File: src/rtl/types.sv
// Shared flit and node-id types for the router datapath.
package types;

    typedef logic [3:0] node_id_t;

    typedef enum logic [1:0] {
        FLIT_HEAD     = 2'd0,
        FLIT_BODY     = 2'd1,
        FLIT_TAIL     = 2'd2,
        FLIT_HEADTAIL = 2'd3
    } flit_type_t;

    typedef struct packed {
        flit_type_t flit_type;
        node_id_t   global_dst_id;
        logic [25:0] payload;
    } flit_t;

endpackage

File: src/rtl/packet_context_decoder.sv
// Per-channel packet context tracker: latches routing fields from each head flit,
// tags the rest of the packet with them, checks framing and registers the result
// behind a valid/ready output stage.
module packet_context_decoder #(
    parameter int unsigned NUM_CH    = 4,
    parameter int unsigned MAX_FLITS = 16,
    parameter int unsigned ERR_CNT_W = 8,
    localparam int unsigned CH_W     = (NUM_CH > 1) ? $clog2(NUM_CH) : 1,
    localparam int unsigned IDX_W    = $clog2(MAX_FLITS)
) (
    input  logic                 clk,
    input  logic                 rst_n,
    input  types::node_id_t      this_node_id,
    input  logic                 in_valid,
    output logic                 in_ready,
    input  types::flit_t         in_flit,
    input  logic [CH_W-1:0]      in_channel,
    input  logic                 in_from_cpu,
    output logic                 out_valid,
    input  logic                 out_ready,
    output types::flit_t         out_flit,
    output logic [CH_W-1:0]      out_channel,
    output logic                 out_is_destination_self,
    output logic                 out_is_source_self,
    output types::node_id_t      out_global_destination,
    output logic [IDX_W-1:0]     out_flit_index,
    output logic                 err_pulse,
    output logic [1:0]           err_code,
    output logic [ERR_CNT_W-1:0] err_count
);

    typedef enum logic {StIdle, StActive} ch_state_e;

    localparam logic [CH_W:0]    NumChL  = NUM_CH[CH_W:0];
    localparam logic [IDX_W-1:0] LastIdx = IDX_W'(MAX_FLITS - 1);

    ch_state_e        state_q [NUM_CH];
    ch_state_e        state_d [NUM_CH];
    logic [IDX_W-1:0] idx_q   [NUM_CH];
    logic [IDX_W-1:0] idx_d   [NUM_CH];
    types::node_id_t  dst_q   [NUM_CH];
    logic             dself_q [NUM_CH];
    logic             sself_q [NUM_CH];

    logic            accept, ch_ok, is_head;
    logic [CH_W-1:0] ch_sel;
    logic            emit, load_ctx, go_active, go_idle, idx_inc;
    logic [1:0]      err;
    logic [IDX_W-1:0] emit_idx;
    logic            emit_dself, emit_sself;
    types::node_id_t emit_dst;

    assign in_ready = !out_valid || out_ready;
    assign accept   = in_valid && in_ready;
    assign ch_ok    = {1'b0, in_channel} < NumChL;
    // Out-of-range channels are steered to 0 only to keep array reads in bounds.
    assign ch_sel   = ch_ok ? in_channel : '0;
    assign is_head  = (in_flit.flit_type == types::FLIT_HEAD) ||
                      (in_flit.flit_type == types::FLIT_HEADTAIL);

    // Per-channel state register, updated only on the addressed channel.
    always_ff @(posedge clk or negedge rst_n) begin
        if (!rst_n) begin
            for (int c = 0; c < NUM_CH; c++) begin
                state_q[c] <= StIdle;
                idx_q[c]   <= '0;
            end
        end else begin
            for (int c = 0; c < NUM_CH; c++) begin
                state_q[c] <= state_d[c];
                idx_q[c]   <= idx_d[c];
            end
        end
    end

    // Next-state for the addressed channel; every other channel holds.
    always_comb begin
        for (int c = 0; c < NUM_CH; c++) begin
            state_d[c] = state_q[c];
            idx_d[c]   = idx_q[c];
        end
        if (accept && ch_ok) begin
            if (go_active) begin
                state_d[ch_sel] = StActive;
                idx_d[ch_sel]   = IDX_W'(1);
            end else if (go_idle) begin
                state_d[ch_sel] = StIdle;
                idx_d[ch_sel]   = '0;
            end else if (idx_inc) begin
                idx_d[ch_sel] = idx_q[ch_sel] + IDX_W'(1);
            end
        end
    end

    // Flit decode: what to emit, which error to flag and how the channel moves.
    always_comb begin
        emit      = 1'b0;
        load_ctx  = 1'b0;
        go_active = 1'b0;
        go_idle   = 1'b0;
        idx_inc   = 1'b0;
        err       = 2'd0;
        if (!ch_ok) begin
            err = 2'd1;
        end else if (is_head) begin
            // A head inside an open packet abandons it and restarts from here.
            if (state_q[ch_sel] == StActive) err = 2'd2;
            emit      = 1'b1;
            load_ctx  = 1'b1;
            go_active = (in_flit.flit_type == types::FLIT_HEAD);
            go_idle   = !go_active;
        end else begin
            unique case (state_q[ch_sel])
                StIdle: err = 2'd1;
                StActive: begin
                    if (in_flit.flit_type == types::FLIT_TAIL) begin
                        emit    = 1'b1;
                        go_idle = 1'b1;
                    end else if (idx_q[ch_sel] == LastIdx) begin
                        err     = 2'd3;
                        go_idle = 1'b1;
                    end else begin
                        emit    = 1'b1;
                        idx_inc = 1'b1;
                    end
                end
            endcase
        end
        emit_idx   = is_head ? '0 : idx_q[ch_sel];
        emit_dst   = load_ctx ? in_flit.global_dst_id : dst_q[ch_sel];
        emit_dself = load_ctx ? (in_flit.global_dst_id == this_node_id) : dself_q[ch_sel];
        emit_sself = load_ctx ? in_from_cpu : sself_q[ch_sel];
    end

    // Latch routing context from accepted heads; node id is sampled only here.
    always_ff @(posedge clk or negedge rst_n) begin
        if (!rst_n) begin
            for (int c = 0; c < NUM_CH; c++) begin
                dst_q[c]   <= '0;
                dself_q[c] <= 1'b0;
                sself_q[c] <= 1'b0;
            end
        end else if (accept && load_ctx) begin
            dst_q[ch_sel]   <= in_flit.global_dst_id;
            dself_q[ch_sel] <= (in_flit.global_dst_id == this_node_id);
            sself_q[ch_sel] <= in_from_cpu;
        end
    end

    // Output register: load on emit, drain on out_ready, otherwise hold.
    always_ff @(posedge clk or negedge rst_n) begin
        if (!rst_n) begin
            out_valid               <= 1'b0;
            out_flit                <= '0;
            out_channel             <= '0;
            out_is_destination_self <= 1'b0;
            out_is_source_self      <= 1'b0;
            out_global_destination  <= '0;
            out_flit_index          <= '0;
        end else if (accept && emit) begin
            out_valid               <= 1'b1;
            out_flit                <= in_flit;
            out_channel             <= in_channel;
            out_is_destination_self <= emit_dself;
            out_is_source_self      <= emit_sself;
            out_global_destination  <= emit_dst;
            out_flit_index          <= emit_idx;
        end else if (out_ready) begin
            out_valid <= 1'b0;
        end
    end

    // Error reporting: one-cycle pulse plus saturating counter.
    always_ff @(posedge clk or negedge rst_n) begin
        if (!rst_n) begin
            err_pulse <= 1'b0;
            err_code  <= 2'd0;
            err_count <= '0;
        end else begin
            err_pulse <= accept && (err != 2'd0);
            err_code  <= accept ? err : 2'd0;
            if (accept && (err != 2'd0) && (err_count != '1)) begin
                err_count <= err_count + ERR_CNT_W'(1);
            end
        end
    end

endmodule
File: config.mk
export PLATFORM = asap7
export DESIGN_NAME = packet_context_decoder
export DESIGN_NICKNAME = d
export VERILOG_FILES = /design/src/rtl/types.sv /design/src/rtl/packet_context_decoder.sv
export SDC_FILE = /design/constraint.sdc
export NUM_CORES = 1
export LEC_CHECK = 0
export ABC_AREA = 1
export BUFFER_PORTS_ARGS = -buffer_cell BUFx2_ASAP7_75t_R
export CELL_PAD_IN_SITES_DETAIL_PLACEMENT = 1
export CELL_PAD_IN_SITES_GLOBAL_PLACEMENT = 2
export CORE_ASPECT_RATIO = 1.1
export CORE_UTILIZATION = 40
export CORNER = TC
export CTS_BUF_LIST = BUFx8_ASAP7_75t_R
export DETAILED_ROUTE_END_ITERATION = 10
export PLACE_DENSITY = 0.91
export SETUP_SLACK_MARGIN = 15.0
export SYNTH_ARGS = -nofsm -noshare
export SYNTH_HDL_FRONTEND = slang
export SYNTH_SLANG_ARGS = --single-unit
export TNS_END_PERCENT = 50
File: constraint.sdc
# times in ps, capacitances in fF
create_clock -name clk -period 810 [get_ports clk]
set_input_delay 81 -clock clk [delete_from_list [all_inputs] [get_ports clk]]
set_output_delay 81 -clock clk [all_outputs]
set_load 0.5 [all_outputs]
==> summary.txt <==
status -> finished, final reports clean
DRC errors left -> 0
TritonRoute pass-1 iters -> 4
Async SR Flop Fraction -> 100.0%
Ys Warns -> 1
Die W -> 15.53 um
Post-Syn Instances -> 585
Leak Pwr -> 59.40 nW
clock network fraction of total power -> 21.7%
largest net degree at the start of global routing -> 73
Peak VDD IR -> 1.109 mV
Final nets -> 811
number of core rows -> 54
area delta synth->final -> 18.28%
root buffer cell -> BUFx8
Routed Antenna Nets -> 0
most frequent cells after synthesis -> 100 x DFFASRHQNx1, 94 x INVx1, 63 x NOR2x1, 60 x AO21x1, 43 x NAND2x1
Core ar. -> 196.8 um2
dpl hpwl -> 1.317 mm
synthesized area -> 80.54 um2
post-route cell area -> 95.27 um2
Finish-stage setup viols -> 0
critical path required time -> 859 ps
first-pass GRT wire length -> 2.779 mm
sequential share of power -> 42.1%
Multi-input gate area -> 35.27 um2
cts hold-fix bufs -> 0
CP Class -> in -> reg
crit start category -> input port
number of global-route vias before repair -> 5519
clock slew at reported path FFs -> 19 ps
Initial Utilization -> 40.92%
CTS sink count -> 100
ys flop type -> DFFASRHQNx1
worst endpoint data arrival time -> 567 ps
shortest period the worst path allows -> 517.6 ps
pwr/cell area -> 4808 nW/um2
Hold Path Class -> in -> async
top cells by area, synth -> DFFASRHQNx1 47%, NOR2x1 6.8%, AO21x1 6.5%
Area after DPL -> 92.77 um2
largest fanout on the critical path -> 59
achievable clock frequency -> 1932 MHz
post-place setup slack -> 249.4 ps
IO Port Bufs -> 99
number of fillers in the final layout -> 1363
Worst setup EP type -> flip-flop
Max Cap Violations -> 0
Longest Clk Path Bufs -> 2
post-synth cell types -> 31
register area -> 37.91 um2
post-CTS setup buffers -> 0
unrepaired setup endpoints after global routing -> false
Final Wtd Congestion -> 0.5773
Synth area leader -> DFFASRHQNx1
slew margin rel. -> 25.96%
Sw Share -> 35.68%
htree depth -> 3
die area -> 262.2 um2
syn_area_per_cell -> 0.1377 um2
Final Max Tran Viols -> 0
drt wl/cell -> 1.965 um
Final Hold Viols -> 0
Slew @ Worst Pin -> 236.9 ps
residual overflow from global routing -> 0
overall power -> 0.4580 mW
Worst Skew -> 4.067 ps
GRT Total Usage -> 8.212%
Tcrit/Tclk final -> 63.90%
Switch Pwr -> 0.1634 mW
Initial DRC Count -> 143
setup TNS -> 0 ps
Inserted Diodes -> 0
power share of the combinational group -> 36.2%
Die H -> 16.88 um
# IOs -> 100
setup ws final -> 292.4 ps
cts repair resizes -> 0
Yosys reg bits -> 100
sequential fraction of the synthesis area -> 47.07%
Worst-Skew Late Latency -> 57 ps
drt total wl -> 1.731 mm
CTS tree -> built
layout cell share with drive strength beyond 1 -> 25.36%
most common cell in the netlist -> DFFASRHQNx1
routed vias -> 5570
P_int -> 0.2946 mW
top cell type's share of synthesized area -> 47.07%
Num CTS Buffers -> 9
vias per cell -> 6.322
==> registers in the layout (all words and copies together), names as in the netlist <==
register,count
dself_q,4
dst_q,16
err_code,2
err_count,8
err_pulse,1
idx_q,16
out_channel,2
out_flit,32
out_flit_index,4
out_global_destination,4
out_is_destination_self,1
out_is_source_self,1
out_valid,1
sself_q,4
state_q,4
==> kinds of logic after synthesis <==
kind of cell           after synthesis  synth area share, %
XOR/XNOR                            12                2.390
AND/OR/NAND/NOR                    192                21.90
AO/OA/AOI/OAI                      150                19.50
flip-flops                         100                47.07
other                                1              0.05431
buffers and inverters              130                9.088
==> metrics by stage <==
| step | util [%] | cells | hold slack [ps] |
|---|---|---|---|
| after global placement | 47.13 | 865 | 67.48 |
| after floorplan | - | 684 | 59.84 |
| after CTS | 48.40 | 881 | 32.60 |
| after global routing | 48.40 | 881 | 31.98 |
| final | 48.40 | 881 | 31.12 |
| after detailed placement | 47.13 | 865 | 68.03 |
==> worst paths after layout <==
kind                            depth (start not counted)                                  end                   start  slack [ps]
worst max-delay path                                   10  out_is_destination_self$_DFFE_PN0P_           in_channel[0]         292
worst min-delay path                                    1                 idx_q[2]$_DFFE_PN0P_                   rst_n          31
worst max register to register                         10  out_is_destination_self$_DFFE_PN0P_    idx_q[4]$_DFFE_PN0P_         344
worst min register to register                          2               state_q[0]$_DFFE_PN0P_  state_q[0]$_DFFE_PN0P_          67
max in group asynchronous                               2             out_flit[15]$_DFFE_PN0P_                   rst_n         631
min in group clk                                        2                 dst_q[0]$_DFFE_PN0P_             in_flit[26]          50
==> layer usage <==
metal	up-vias	routed length, um	GRT usage (%)
M5	2	66	2.777
M2	3133	656	18.07
M4	60	117	1.756
M7	-	0	0
M3	254	890	17.44
M6	0	0	0
M1	2121	-	-
==> layout make-up <==
type,count,share of cell area [%]
flip-flops and latches,100,39.79
multi-input cells,354,37.02
repair buffers,102,7.867
inverters,101,4.806
tie cells,100,4.591
well taps,108,3.306
clock buffers,9,1.653
clock inverters,7,0.9642
==> power by group through the flow <==
stage	sequential [mW]	combinational, mW	clock [mW]
finish	0.193	0.166	0.0992
global route	0.195	0.176	0.105
CTS	0.193	0.168	0.101
detailed placement	0.196	0.167	0
global placement	0.196	0.164	0
floorplan	0.193	0.129	0
==> critical path: stages <==
cell	delay, ps
BUFx2	46
INVx5	38
NOR2x1	59
AOI22x1	33
AND2x2	32
OAI21x1	10
BUFx3	44
NAND2x2	127
NOR2x1	38
AO21x1	29
==> layout by cell type, fill, tap and decap left out, types with 2 or more instances in the layout <==
cell | Yosys | layout
INVx2 | 5 | 6
NAND3x1 | 7 | 7
TIEHIx1 | 1 | 100
NAND2x2 | 3 | 3
AO32x1 | 6 | 6
OR4x1 | 2 | 2
AO21x1 | 60 | 60
OAI21x1 | 26 | 26
OR2x2 | 4 | 4
INVx3 | 1 | 2
OR3x1 | 11 | 11
INVx6 | 0 | 2
AO21x2 | 10 | 10
BUFx8 | 0 | 9
BUFx2 | 18 | 98
DFFASRHQNx1 | 100 | 100
BUFx3 | 5 | 4
AOI21x1 | 22 | 22
AOI22x1 | 8 | 8
AND2x2 | 23 | 23
NOR2x1 | 63 | 63
XOR2x2 | 11 | 11
OA21x2 | 17 | 17
INVx1 | 94 | 94
NAND2x1 | 43 | 43
AND3x1 | 34 | 34
Note: power is estimated with default switching activity, not from simulation.
